$ cat config.mk
export PLATFORM = asap7
export DESIGN_NAME = sr_latch_driver
export DESIGN_NICKNAME = d
export VERILOG_FILES = /design/src/rtl/sr_ctrl_pkg.sv /design/src/rtl/sr_debounce.sv /design/src/rtl/sr_latch_driver.sv
export SDC_FILE = /design/constraint.sdc
export NUM_CORES = 1
export LEC_CHECK = 0
export BUFFER_PORTS_ARGS = -buffer_cell BUFx2_ASAP7_75t_R
export CORE_ASPECT_RATIO = 1.2
export CORE_MARGIN = 2
export CORE_UTILIZATION = 58
export CORNER = BC
export DETAILED_ROUTE_END_ITERATION = 12
export PLACE_DENSITY_LB_ADDON = 0.25
export SYNTH_ARGS = -nofsm -noshare
export SYNTH_HDL_FRONTEND = slang
export SYNTH_HIERARCHICAL = 1
export SYNTH_MINIMUM_KEEP_SIZE = 0
export SYNTH_SLANG_ARGS = --single-unit
$ cat constraint.sdc
# times in ps, capacitances in fF
create_clock -name clk -period 224 [get_ports clk]
set_clock_uncertainty 15 [all_clocks]
set_input_delay 44.8 -clock clk [delete_from_list [all_inputs] [get_ports clk]]
set_output_delay 44.8 -clock clk [all_outputs]
set_load 0.5 [all_outputs]
$ cat src/rtl/sr_ctrl_pkg.sv
// Shared types and default timing constants for the S_R latch control slice.
package sr_ctrl_pkg;

   typedef enum logic [1:0] {
      IDLE      = 2'd0,
      SET_PULSE = 2'd1,
      RST_PULSE = 2'd2,
      GAP       = 2'd3
   } sr_state_t;

   localparam int unsigned DEBOUNCE_CYCLES_DEF = 4;
   localparam int unsigned PULSE_CYCLES_DEF    = 3;

endpackage

$ cat src/rtl/sr_debounce.sv
// Two-flop synchroniser, saturating debounce counter and rising-edge detect
// for one raw push-button input.
module sr_debounce
   import sr_ctrl_pkg::*;
#(
   parameter int unsigned DEBOUNCE_CYCLES = DEBOUNCE_CYCLES_DEF
) (
   input  logic clk,
   input  logic rst,
   input  logic raw,
   output logic level,
   output logic rise
);

   localparam int unsigned CW = $clog2(DEBOUNCE_CYCLES) + 1;
   localparam logic [CW-1:0] CNT_DONE = CW'(DEBOUNCE_CYCLES);

   logic          sync_ff1;
   logic          sync_ff2;
   logic          level_q;
   logic [CW-1:0] cnt;

   // Metastability filter for the asynchronous button
   always_ff @(posedge clk or posedge rst) begin
      if (rst) begin
         sync_ff1 <= 1'b0;
         sync_ff2 <= 1'b0;
      end else begin
         sync_ff1 <= raw;
         sync_ff2 <= sync_ff1;
      end
   end

   // Level follows the synchronised input only after it has disagreed for a full run;
   // the counter stops at CNT_DONE, so it cannot wrap
   always_ff @(posedge clk or posedge rst) begin
      if (rst) begin
         cnt   <= '0;
         level <= 1'b0;
      end else if (sync_ff2 == level) begin
         cnt   <= '0;
      end else if (cnt == CNT_DONE) begin
         level <= sync_ff2;
         cnt   <= '0;
      end else begin
         cnt   <= cnt + CW'(1);
      end
   end

   always_ff @(posedge clk or posedge rst) begin
      if (rst) begin
         level_q <= 1'b0;
      end else begin
         level_q <= level;
      end
   end

   assign rise = level & ~level_q;

endmodule

$ cat src/rtl/sr_latch_driver.sv
// Turns debounced set/reset button presses into fixed-width active-low pulses
// for an S_R latch, reset winning over set and never driving both low.
module sr_latch_driver
   import sr_ctrl_pkg::*;
#(
   parameter int unsigned DEBOUNCE_CYCLES = DEBOUNCE_CYCLES_DEF,
   parameter int unsigned PULSE_CYCLES    = PULSE_CYCLES_DEF
) (
   input  logic clk,
   input  logic rst,
   input  logic set_btn,
   input  logic reset_btn,
   output logic Sbar,
   output logic Rbar,
   output logic busy
);

   localparam int unsigned PW = $clog2(PULSE_CYCLES + 1);
   localparam logic [PW-1:0] PULSE_LAST = PW'(PULSE_CYCLES - 1);

   sr_state_t     state;
   sr_state_t     next_state;
   logic [PW-1:0] pcnt;
   logic [PW-1:0] pcnt_next_c;
   logic          set_pend;
   logic          rst_pend;
   logic          set_level;
   logic          set_rise;
   logic          rst_level;
   logic          rst_rise;
   logic          set_req_c;
   logic          rst_req_c;
   logic          set_start_c;
   logic          rst_start_c;
   logic          sbar_c;
   logic          rbar_c;
   logic          busy_c;

   sr_debounce #(.DEBOUNCE_CYCLES(DEBOUNCE_CYCLES)) u_set_db (
      .clk   (clk),
      .rst   (rst),
      .raw   (set_btn),
      .level (set_level),
      .rise  (set_rise)
   );

   sr_debounce #(.DEBOUNCE_CYCLES(DEBOUNCE_CYCLES)) u_rst_db (
      .clk   (clk),
      .rst   (rst),
      .raw   (reset_btn),
      .level (rst_level),
      .rise  (rst_rise)
   );

   assign set_req_c = set_rise & set_level;
   assign rst_req_c = rst_rise & rst_level;

   // State register
   always_ff @(posedge clk or posedge rst) begin
      if (rst) begin
         state <= IDLE;
      end else begin
         state <= next_state;
      end
   end

   // Next state: GAP re-arbitrates directly so back-to-back pulses are PULSE_CYCLES+1 apart
   always_comb begin
      next_state = state;
      case (state)
         IDLE, GAP: begin
            if (rst_pend || rst_req_c) begin
               next_state = RST_PULSE;
            end else if (set_pend || set_req_c) begin
               next_state = SET_PULSE;
            end else begin
               next_state = IDLE;
            end
         end
         SET_PULSE, RST_PULSE: begin
            if (pcnt == PULSE_LAST) begin
               next_state = GAP;
            end
         end
         default: next_state = IDLE;
      endcase
   end

   // Pulse bookkeeping and next output values
   always_comb begin
      set_start_c = (next_state == SET_PULSE) && (state != SET_PULSE);
      rst_start_c = (next_state == RST_PULSE) && (state != RST_PULSE);
      pcnt_next_c = '0;
      if ((state == SET_PULSE || state == RST_PULSE) && next_state == state) begin
         pcnt_next_c = pcnt + PW'(1);
      end
      sbar_c = (next_state != SET_PULSE);
      rbar_c = (next_state != RST_PULSE);
      busy_c = (next_state != IDLE);
   end

   // Pending flags merge repeat requests and drop when their pulse begins
   always_ff @(posedge clk or posedge rst) begin
      if (rst) begin
         set_pend <= 1'b0;
         rst_pend <= 1'b0;
         pcnt     <= '0;
      end else begin
         set_pend <= (set_pend | set_req_c) & ~set_start_c;
         rst_pend <= (rst_pend | rst_req_c) & ~rst_start_c;
         pcnt     <= pcnt_next_c;
      end
   end

   always_ff @(posedge clk or posedge rst) begin
      if (rst) begin
         Sbar <= 1'b1;
         Rbar <= 1'b1;
         busy <= 1'b0;
      end else begin
         Sbar <= sbar_c;
         Rbar <= rbar_c;
         busy <= busy_c;
      end
   end

endmodule

Word-level counts from Yosys, hierarchy flattened:

Index checks and enable logic that the tools add are counted.

* register bits: 23
* bits of input ports: 4
* output and inout bits: 3
* logic and storage cells: 70

* $add $sub $neg: 3
* eq/ne operators: 15
* multiplexer cells: 9
* bitwise logic cells: 14
* reduce and logical (&&, ||, !) cells: 12

Operator list (count)
* 3-bit 2-to-1 mux: 4
* 2-bit equality test (second input constant): 4
* 3-bit by 1-bit adder with 3-bit output (second input constant): 2
* 1-bit AND: 6
* 3-bit equality test (second input constant): 2
* 2-bit 2-to-1 mux: 3
* 1-bit NOT: 6
* 2-bit by 1-bit equality test with 1-bit output (second input constant): 2
* 2-bit by 1-bit inequality test with 1-bit output (second input constant): 2
* 2-bit inequality test (second input constant): 2
* 2-bit one-hot mux with 2 select lines: 1
* 2-bit AND reduction: 2
* 2-bit OR reduction: 2
* 1-bit logical AND: 3
* 1-bit logical OR: 3
* 2-bit by 1-bit adder with 2-bit output (second input constant): 1
* 1-bit equality test: 2
* 2-bit equality test: 1
* 2-bit logical NOT: 1
* 1-bit bitwise OR: 2
* 2-bit nonzero test: 1
* 1-bit 2-to-1 mux: 1

Depth between registers and ports, before layout:

Gate-level depths: netlist (run 1).

* depth in word-level cells: 11
* mapped depth: 6
* gate-level depth less buffers: 6

Hierarchy:

The synthesis (run 1) kept the hierarchy.

By module, submodules not included
* sr_debounce: instances 2, cells each 25, area an instance 4.272 µm², seq. area each 2.654 µm²
* sr_latch_driver: instances 1, cells each 46, area an instance 6.546 µm², seq. area each 3.412 µm²

Worst setup path after synthesis (run 1):

No wires, ideal clock.

* path kind: register to register
* start point: register u_rst_db.level
* end point: register state[0]
* setup time: 14.7 ps
* data arrival time: 148.9 ps
* data required time: 194.3 ps
* setup slack: 45.5 ps
* cell stages (with the launch flop): 7
* cells stage by stage: DFFASRHQNx1 INVx1 AND2x2 NAND2x2 OA211x2 OA21x2 OA21x2

* word-level cells in the longest chain between the ends: 5

Ends and longest elaborated chain
* start, declared: RTL line sr_debounce.sv:11 `output logic level,`
* start signal, assigned: RTL line sr_debounce.sv:43 `level <= sync_ff2;`
* 1-bit AND: RTL line sr_debounce.sv:58 `assign rise = level & ~level_q;`
* named net rst_rise: RTL line sr_latch_driver.sv:30 `logic rst_rise;`
* 1-bit AND: RTL line sr_latch_driver.sv:56 `assign rst_req_c = rst_rise & rst_level;`
* 1-bit logical OR: RTL line sr_latch_driver.sv:72 `if (rst_pend || rst_req_c) begin`
* 2-bit 2-to-1 mux: RTL line sr_latch_driver.sv:72
* 2-bit one-hot mux with 2 select lines: RTL line sr_latch_driver.sv:70 `case (state)`
* named net next_state[0]: RTL line sr_latch_driver.sv:22 `sr_state_t next_state;`
* end signal, assigned: RTL line sr_latch_driver.sv:63 `state <= next_state;`
* end, declared: RTL line sr_latch_driver.sv:21 `sr_state_t state;`

The timed path passes the listed nets, and every way through them passes these cells.
A chain may end at the register's enable or synchronous reset.

Worst setup path after layout (run 1):

* start point: register u_rst_db.level
* end point: register Sbar

* word-level cells in the longest chain between the ends: 6

Ends and longest elaborated chain
* 1-bit AND: RTL line sr_debounce.sv:58
* named net rst_rise: RTL line sr_latch_driver.sv:30
* 1-bit AND: RTL line sr_latch_driver.sv:56
* 1-bit logical OR: RTL line sr_latch_driver.sv:72
* 2-bit 2-to-1 mux: RTL line sr_latch_driver.sv:72
* 2-bit one-hot mux with 2 select lines: RTL line sr_latch_driver.sv:70
* 2-bit by 1-bit inequality test with 1-bit output: RTL line sr_latch_driver.sv:97 `sbar_c = (next_state != SET_PULSE);`
* named net sbar_c: RTL line sr_latch_driver.sv:35 `logic sbar_c;`
* end signal, assigned: RTL line sr_latch_driver.sv:121 `Sbar <= sbar_c;`
* end, declared: RTL line sr_latch_driver.sv:13 `output logic Sbar,`

The timed path passes the listed nets, and every way through them passes these cells.

==> results of run 1 <==
==> worst min-delay path by stage <==
stage | end | slack (ps) | cells after the start | from
2_1_floorplan | u_rst_db/sync_ff2 | 16 | 1 | u_rst_db/sync_ff1
3_3_place_gp | u_rst_db/sync_ff2 | 17 | 1 | u_rst_db/sync_ff1
3_5_place_dp | u_set_db/sync_ff2 | 17 | 1 | u_set_db/sync_ff1
4_1_cts | u_rst_db/sync_ff2 | 2 | 2 | rst
5_1_grt | u_set_db/sync_ff1 | 0.3 | 2 | set_btn
6_report | u_set_db/sync_ff1 | 2 | 2 | set_btn
==> per-layer routing <==
metal / global-route usage (%) / vias up / wire length (um)
M7: 0 / - / 0
M6: 0 / 0 / 0
M5: 1.37 / 0 / 3
M4: 1.21 / 5 / 17
M3: 7.90 / 48 / 132
M2: 6.26 / 518 / 70
M1: - / 343 / -
==> state kept, by name (all words and copies together), names as in the netlist <==
signal	count
Rbar	1
Sbar	1
busy	1
pcnt	2
rst_pend	1
set_pend	1
state	2
u_rst_db/cnt	3
u_rst_db/level	1
u_rst_db/level_q	1
u_rst_db/sync_ff1	1
u_rst_db/sync_ff2	1
u_set_db/cnt	3
u_set_db/level	1
u_set_db/level_q	1
u_set_db/sync_ff1	1
u_set_db/sync_ff2	1
==> cell type report <==
class                      instances  area [um2]  area share (%)
sequential                        23        8.72            48.5
multi-input combinational         49        5.22            29.0
tap                               40        1.17            6.48
tie                               23        1.01            5.59
inverter                          20       0.933            5.19
timing repair buffer               9       0.656            3.65
clock buffer                       4       0.292            1.62
==> cells in the final DEF (no fill, tap or decap) <==
| cell | Yosys | routed |
|---|---|---|
| XOR2x2 | 7 | 7 |
| AOI21x1 | 3 | 3 |
| NAND2x1 | 1 | 1 |
| AND3x1 | 4 | 4 |
| INVx2 | 4 | 4 |
| OR3x1 | 4 | 4 |
| AO21x1 | 8 | 8 |
| AND4x1 | 2 | 2 |
| OAI21x1 | 1 | 1 |
| DFFASRHQNx1 | 23 | 23 |
| TIEHIx1 | 3 | 23 |
| BUFx2 | 0 | 13 |
| NAND2x2 | 1 | 1 |
| INVx1 | 16 | 16 |
| OR2x2 | 1 | 1 |
| AND2x2 | 6 | 6 |
| OA211x2 | 5 | 5 |
| OA21x2 | 5 | 5 |
| NOR2x1 | 1 | 1 |
==> power breakdown <==
group          internal [mW]  switching, mW
registers              0.227         0.0596
clock network         0.0240         0.0453
logic                  0.179          0.132
total                  0.430          0.237
==> timing repair <==
item | CTS | global route
resized for setup | 0 | 0
endpoints found under the hold margin | 2 | 7
hold buffers | 2 | 1
==> kinds of logic (layout without fill, tap and decap cells) <==
group | count (synthesis) | in the layout | share of synthesized area [%]
other | 3 | 23 | 0.870
xor gates and xnor gates | 7 | 7 | 7.44
buffers and inverters | 21 | 33 | 6.76
AOI/OAI and AO/OA | 22 | 22 | 15.0
DFF | 23 | 23 | 57.8
and+or+nand+nor | 20 | 20 | 12.2
==> metrics.txt, run 1 <==
Slew Viols, Final=0; WP buf/inv=1; RR Endpoint=Sbar; dpl cells=161; final design utilization=72.6%; Port-buffer cells=6; DR iter-0 viols=32; Routed Antenna Nets=0; final setup margin=37.9 ps; DIE HEIGHT=9.59 um; pre-CTS WS=40.5 ps; die area=83.0 um2; Final Total Pwr=0.667 mW; synth top area cells=DFFASRHQNx1, XOR2x2, AO21x1; top post-synthesis cells by count=DFFASRHQNx1, INVx1, AO21x1; critical path startpoint=u_rst_db/level; worst rel slew slack=80.9%; arrival time at the worst endpoint=196 ps; clock-pin slew on the worst setup and hold paths=28 ps; Avg Cell Area, Syn=0.157 um2; R2R depth=6; dpl hpwl=182 um; critical path's slowest cell=DFFASRHQNx1; number of global-route vias before repair=832; worst skew pair latency=35 ps; Final Cycle Share=83.1%; Cell Area, Placed=17.5 um2; Hold Crit Class=input port to register; Sink Count=23; # fillers=126; PwrDens=37100 nW/um2; R2R Path Start=u_rst_db/level; Post-layout nets=133; post-synth top area share=57.8%; Antenna Cells=0; cell area after layout=18.0 um2; crit-path leading delay family=compound AO/OA/AOI/OAI gates; H-tree depth=1; first-pass GRT wire length=368 um; drt drc=0; GRT Total Usage=3.46%; Placer Congestion=0.516; Worst Path Required=234 ps; Netlist cell types=19; DRT Pass-1 Iters=3; RSZ-0062 raised after global routing=no; core area=24.8 um2; main flop type after synthesis=DFFASRHQNx1; CTS max path bufs=2; grt ovf=0; count leader, synth=DFFASRHQNx1; Hold Slack=1.95 ps; Die X=8.66 um; Avg WL per Cell=1.32 um; final hold vios=0; actual slew at the worst max-slew pin=61.2 ps; initial core utilization=60.9%; FP Rows=20; CP Capture Point=Sbar; largest net degree at the start of global routing=13; Max Cap Viol=0; Yosys reg bits=23; reg2reg setup slack=38 ps; outcome=finished clean; total leakage power=7.70 nW; Post-CTS Setup Inserts=0; crit path kind=register to register; Async S/R FF share, synth=100%; Worst Path Max Fanout=4; crit end category=register; share of cells above drive strength 1=32.8%; via count=914; Synth area leader=DFFASRHQNx1; clk root buf=BUFx2; total routed wirelength=222 um; Worst setup SP type=register; fin cells=168; register area share after synthesis=57.8%; Area Overhead vs Synth=19.2%; YS warnings=34; final setup fails=0; VDD IR-drop max=15.2 mV; CTS tree=done; CTS Buf Count=3; Final min period=186 ps; DR vias/cell=5.44; setup TNS=0 ps; Top Ports=7; synthesized area=15.1 um2; FMAX=5370 MHz; Levels on crit path=6; slowest stage delay, CP=53 ps; crit-path cells=INVx1 -> AND2x2 -> NAND2x2 -> OA211x2 -> AO21x1 -> AOI21x1; Post-Syn Instances=96
Note: power is estimated with default switching activity, not from simulation.
==> run 2, diff against run 1 <==
--- a/config.mk
+++ b/config.mk
@@ -8,7 +8,7 @@
 export BUFFER_PORTS_ARGS = -buffer_cell BUFx2_ASAP7_75t_R
 export CORE_ASPECT_RATIO = 1.2
 export CORE_MARGIN = 2
-export CORE_UTILIZATION = 58
+export CORE_UTILIZATION = 53
 export CORNER = BC
 export DETAILED_ROUTE_END_ITERATION = 12
 export PLACE_DENSITY_LB_ADDON = 0.25
==> constraint.sdc (replaced) <==
# times in ps, capacitances in fF
create_clock -name clk -period 160 [get_ports clk]
set_clock_uncertainty 15 [all_clocks]
set_input_delay 32 -clock clk [delete_from_list [all_inputs] [get_ports clk]]
set_output_delay 32 -clock clk [all_outputs]
set_load 0.5 [all_outputs]
==> run 2 against run 1 <==
The run now ends with setup timing unresolved. Die area is 5.2% higher. Count of clock-buffer cells in the layout stayed put. Sequential power is 35% higher. Register-to-register slack worse by 46 ps. Power is 54% higher. Largest power group unchanged.
==> metrics.txt, run 2 (same netlist as run 1, synthesis figures left out) <==
Final Cycle Share=105%; number of global-route vias before repair=943; Worst setup SP type=register; most frequent cells in the layout=DFFASRHQNx1, TIEHIx1, BUFx2; crit path kind=register to register; Avg WL per Cell=1.19 um; share of cells above drive strength 1=40.0%; CTS tree=done; critical path's slowest cell=DFFASRHQNx1; Antenna Cells=0; clk root buf=BUFx2; cell area after layout=19.3 um2; DRT Pass-1 Iters=2; Final Total Pwr=1.03 mW; total leakage power=8.73 nW; worst skew pair latency=35 ps; CTS max path bufs=2; FP Rows=21; dpl cells=170; PwrDens=53200 nW/um2; RSZ-0062 raised after global routing=yes; via count=933; Routed Antenna Nets=0; biggest regs=u_rst_db/cnt x3, u_set_db/cnt x3; arrival time at the worst endpoint=176 ps; H-tree depth=1; VDD IR-drop max=22.8 mV; Post-CTS Setup Inserts=0; slowest stage delay, CP=49 ps; worst rel slew slack=81.4%; dpl hpwl=167 um; DR iter-0 viols=20; first-pass GRT wire length=370 um; CTS Buf Count=3; GRT Total Usage=3.16%; clock-pin slew on the worst setup and hold paths=28 ps; FMAX=5950 MHz; final hold vios=0; die area=87.3 um2; Post-layout nets=145; final design utilization=70.7%; setup TNS=-14.6 ps; failing checks=setup timing; Worst Path Max Fanout=4; largest net degree at the start of global routing=14; Max Cap Viol=0; DIE HEIGHT=9.85 um; crit end category=register; final setup fails=2; total routed wirelength=216 um; Worst Path Required=168 ps; drt drc=0; grt ovf=0; initial core utilization=55.4%; WP buf/inv=1; Final min period=168 ps; Cell Area, Placed=18.2 um2; Area Overhead vs Synth=27.7%; crit-path leading delay family=compound AO/OA/AOI/OAI gates; Placer Congestion=0.504; fin cells=182; Hold Crit Class=input port to asynchronous set/reset pin; Top Ports=7; core area=27.3 um2; crit-path cells=INVx2 -> AND2x2 -> AND2x2 -> OA211x2 -> OA21x2 -> OA21x2; Sink Count=23; final setup margin=-8.06 ps; Port-buffer cells=6; actual slew at the worst max-slew pin=59.7 ps; # fillers=135; DR vias/cell=5.13; Die X=8.87 um; outcome=finished with violations; Slew Viols, Final=0; post_cts resized=0
[run 2: final timing paths]
path / cells past startpoint / slack (ps) / endpoint / startpoint
max: 6 / -8 / state[0] / u_set_db/level
min in group clk: 4 / 13 / u_set_db/sync_ff1 / set_btn
max reg2reg: 6 / -8 / state[0] / u_set_db/level
max in group asynchronous: 3 / 94 / Rbar / rst
min reg2reg: 1 / 15 / u_set_db/sync_ff2 / u_set_db/sync_ff1
min: 3 / 2 / rst_pend / rst
[run 2: area by class of cell]
class,instances,area (um2),area share [%]
Inverter,20,0.962,4.99
Tap cell,42,1.22,6.35
Timing Repair Buffer,21,1.63,8.47
Clock buffer,4,0.452,2.34
Multi-Input combinational cell,49,5.28,27.4
Tie cell,23,1.01,5.22
Sequential cell,23,8.72,45.2
[run 2: stage by stage]
| step | setup WS, ps | hold WS (ps) |
|---|---|---|
| 5_1_grt | -11.8 | 1.05 |
| 3_5_place_dp | -4.46 | 17.0 |
| 2_1_floorplan | -11.7 | 7.03 |
| 3_3_place_gp | -2.02 | 16.4 |
| 4_1_cts | -7.04 | 0.207 |
| 6_report | -8.06 | 1.73 |
[run 2: metal layers]
| layer | wire length (um) | global-route usage, % | vias up | share of wire (%) |
|---|---|---|---|---|
| M6 | 0 | 0 | 0 | 0 |
| M4 | 16 | 1.50 | 5 | 7.4 |
| M2 | 79 | 6.10 | 529 | 37 |
| M1 | - | - | 367 | - |
| M5 | 4 | 1.11 | 0 | 1.9 |
| M7 | 0 | 0 | - | 0 |
| M3 | 115 | 6.65 | 32 | 53 |
[run 2: power breakdown]
group	internal, mW	leakage (nW)	switching [mW]
sequential	0.318	2.66	0.0685
clock	0.0680	0.359	0.0653
combinational	0.296	5.71	0.210
total	0.682	8.73	0.343
[run 2: timing repair]
item	CTS	global route
hold endpoints to repair	25	2
endpoints found under the setup margin	2	3
hold buffers	6	2
[run 2: worst reg2reg max path: cells and delay by family (launching register included)]
kind	cells	stage delay [ps]
AOI/OAI and AO/OA	3	53
and+or+nand+nor	2	30
DFF	1	49
buffers and inverters	1	9
==> run 3, diff against run 2 <==
--- a/config.mk
+++ b/config.mk
@@ -11,6 +11,7 @@
 export CORE_UTILIZATION = 53
 export CORNER = BC
 export DETAILED_ROUTE_END_ITERATION = 12
+export MAX_ROUTING_LAYER = M5
 export PLACE_DENSITY_LB_ADDON = 0.25
 export SYNTH_ARGS = -nofsm -noshare
 export SYNTH_HDL_FRONTEND = slang
==> run 3 against run 2 <==
Cell count up 1.1%. Critical path depth unchanged. Largest cell class unchanged. Global-route usage up 1.1 points. The flow still finishes with violations (setup timing). Count of clock-buffer cells in the layout unchanged.
==> metrics.txt, run 3 (same netlist as run 1, synthesis figures left out) <==
crit end category=register; DR vias/cell=4.97; final setup fails=3; Antenna Cells=0; CTS max path bufs=2; Top Ports=7; CTS Buf Count=3; Clock Power Share=12.8%; Final min period=167 ps; Placer Congestion=0.533; crit-path leading delay family=compound AO/OA/AOI/OAI gates; FMAX=5970 MHz; Hold Slack=12.7 ps; cell mode on critical path=OA21x2; via count=915; final setup margin=-7.37 ps; pre-CTS WS=-4.61 ps; FF+latch area=8.72 um2; dpl hpwl=166 um; Routed Antenna Nets=0; dpl cells=170; drt drc=0; DRT Pass-1 Iters=3; first-pass GRT wire length=384 um; WP buf/inv=2; worst rel slew slack=81.1%; Worst Path Max Fanout=4; Die X=8.87 um; Slew Viols, Final=0; setup TNS=-13.8 ps; VDD IR-drop max=24.7 mV; final design utilization=71.7%; P_int=0.695 mW; grt ovf=0; Max Cap Viol=0; Reg power frac=37.0%; slowest stage delay, CP=49 ps; total routed wirelength=221 um; Sw Share=33.5%; H-tree depth=1; share of cells above drive strength 1=40.8%; DIE HEIGHT=9.85 um; Avg WL per Cell=1.20 um; Post-layout nets=147; FP Rows=21; total leakage power=9.02 nW; outcome=finished with violations; clock-pin slew on the worst setup and hold paths=29 ps; PwrDens=53500 nW/um2; Sw Pwr=0.351 mW; final hold vios=0; die area=87.3 um2; initial core utilization=55.4%; fin cells=184; clk root buf=BUFx2; CTS tree=done; GRT Total Usage=4.22%; cell area after layout=19.6 um2; # fillers=137; Worst setup SP type=register; Final Total Pwr=1.05 mW; RSZ-0062 raised after global routing=yes; Final Cycle Share=105%; critical path's slowest cell=DFFASRHQNx1; Area Overhead vs Synth=29.6%; crit-path cells=INVx2 -> BUFx3 -> AND2x4 -> OA211x2 -> OA21x2 -> OA21x2; largest net degree at the start of global routing=14; Worst Path Required=169 ps; core area=27.3 um2; Logic pwr share=50.2%; Port-buffer cells=6; number of global-route vias before repair=948; Hold Crit Class=input port to register; actual slew at the worst max-slew pin=60.6 ps; Multi-input gate area=5.39 um2; most frequent cells in the layout=DFFASRHQNx1, TIEHIx1, BUFx2; crit path kind=register to register; Cell Area, Placed=18.2 um2; DR iter-0 viols=10; Sink Count=23; biggest regs=u_rst_db/cnt x3, u_set_db/cnt x3; arrival time at the worst endpoint=176 ps; failing checks=setup timing; worst skew pair latency=36 ps
run 3: power groups by stage:
stage | clock network (mW) | registers [mW] | logic, mW
2_1_floorplan | 0 | 0.393 | 0.406
3_3_place_gp | 0 | 0.391 | 0.494
3_5_place_dp | 0 | 0.392 | 0.502
4_1_cts | 0.135 | 0.386 | 0.506
5_1_grt | 0.142 | 0.392 | 0.550
6_report | 0.134 | 0.387 | 0.525
run 3: path summary, 6_finish.rpt:
kind                                         from                end  slack, ps  depth (start not counted)
min in group asynchronous                     rst           rst_pend         13                          4
worst max register to register     u_set_db/level           state[0]         -7                          6
worst max-delay path               u_set_db/level           state[0]         -7                          6
max in group asynchronous                     rst               Rbar         82                          4
worst min register to register  u_set_db/sync_ff1  u_set_db/sync_ff2         16                          1
worst min-delay path                      set_btn  u_set_db/sync_ff1         13                          4
run 3: layer usage:
metal | track usage (%) | routed length [um]
M7 | - | 0
M6 | - | 0
M5 | 1.11 | 4
M4 | 1.41 | 15
M3 | 6.93 | 120
M2 | 6.27 | 80
run 3: repair_timing:
action                     4_1_cts  5_1_grt
setup buffers                    0        1
resized for setup                0        2
hold endpoints to repair        25        3
setup endpoints to repair        2        3
hold buffers                     6        3
run 3: worst reg2reg max path, stage delays in order (launching register included):
cell	delay (ps)
DFFASRHQNx1	49
INVx2	10
BUFx3	15
AND2x4	13
OA211x2	22
OA21x2	17
OA21x2	14
run 3: layout make-up:
type                    count  area share, %
repair buffers             23           9.17
inverters                  20           4.92
well taps                  42           6.26
tie cells                  23           5.15
flip-flops and latches     23           44.6
multi-input cells          49           27.6
clock buffers               4           2.31
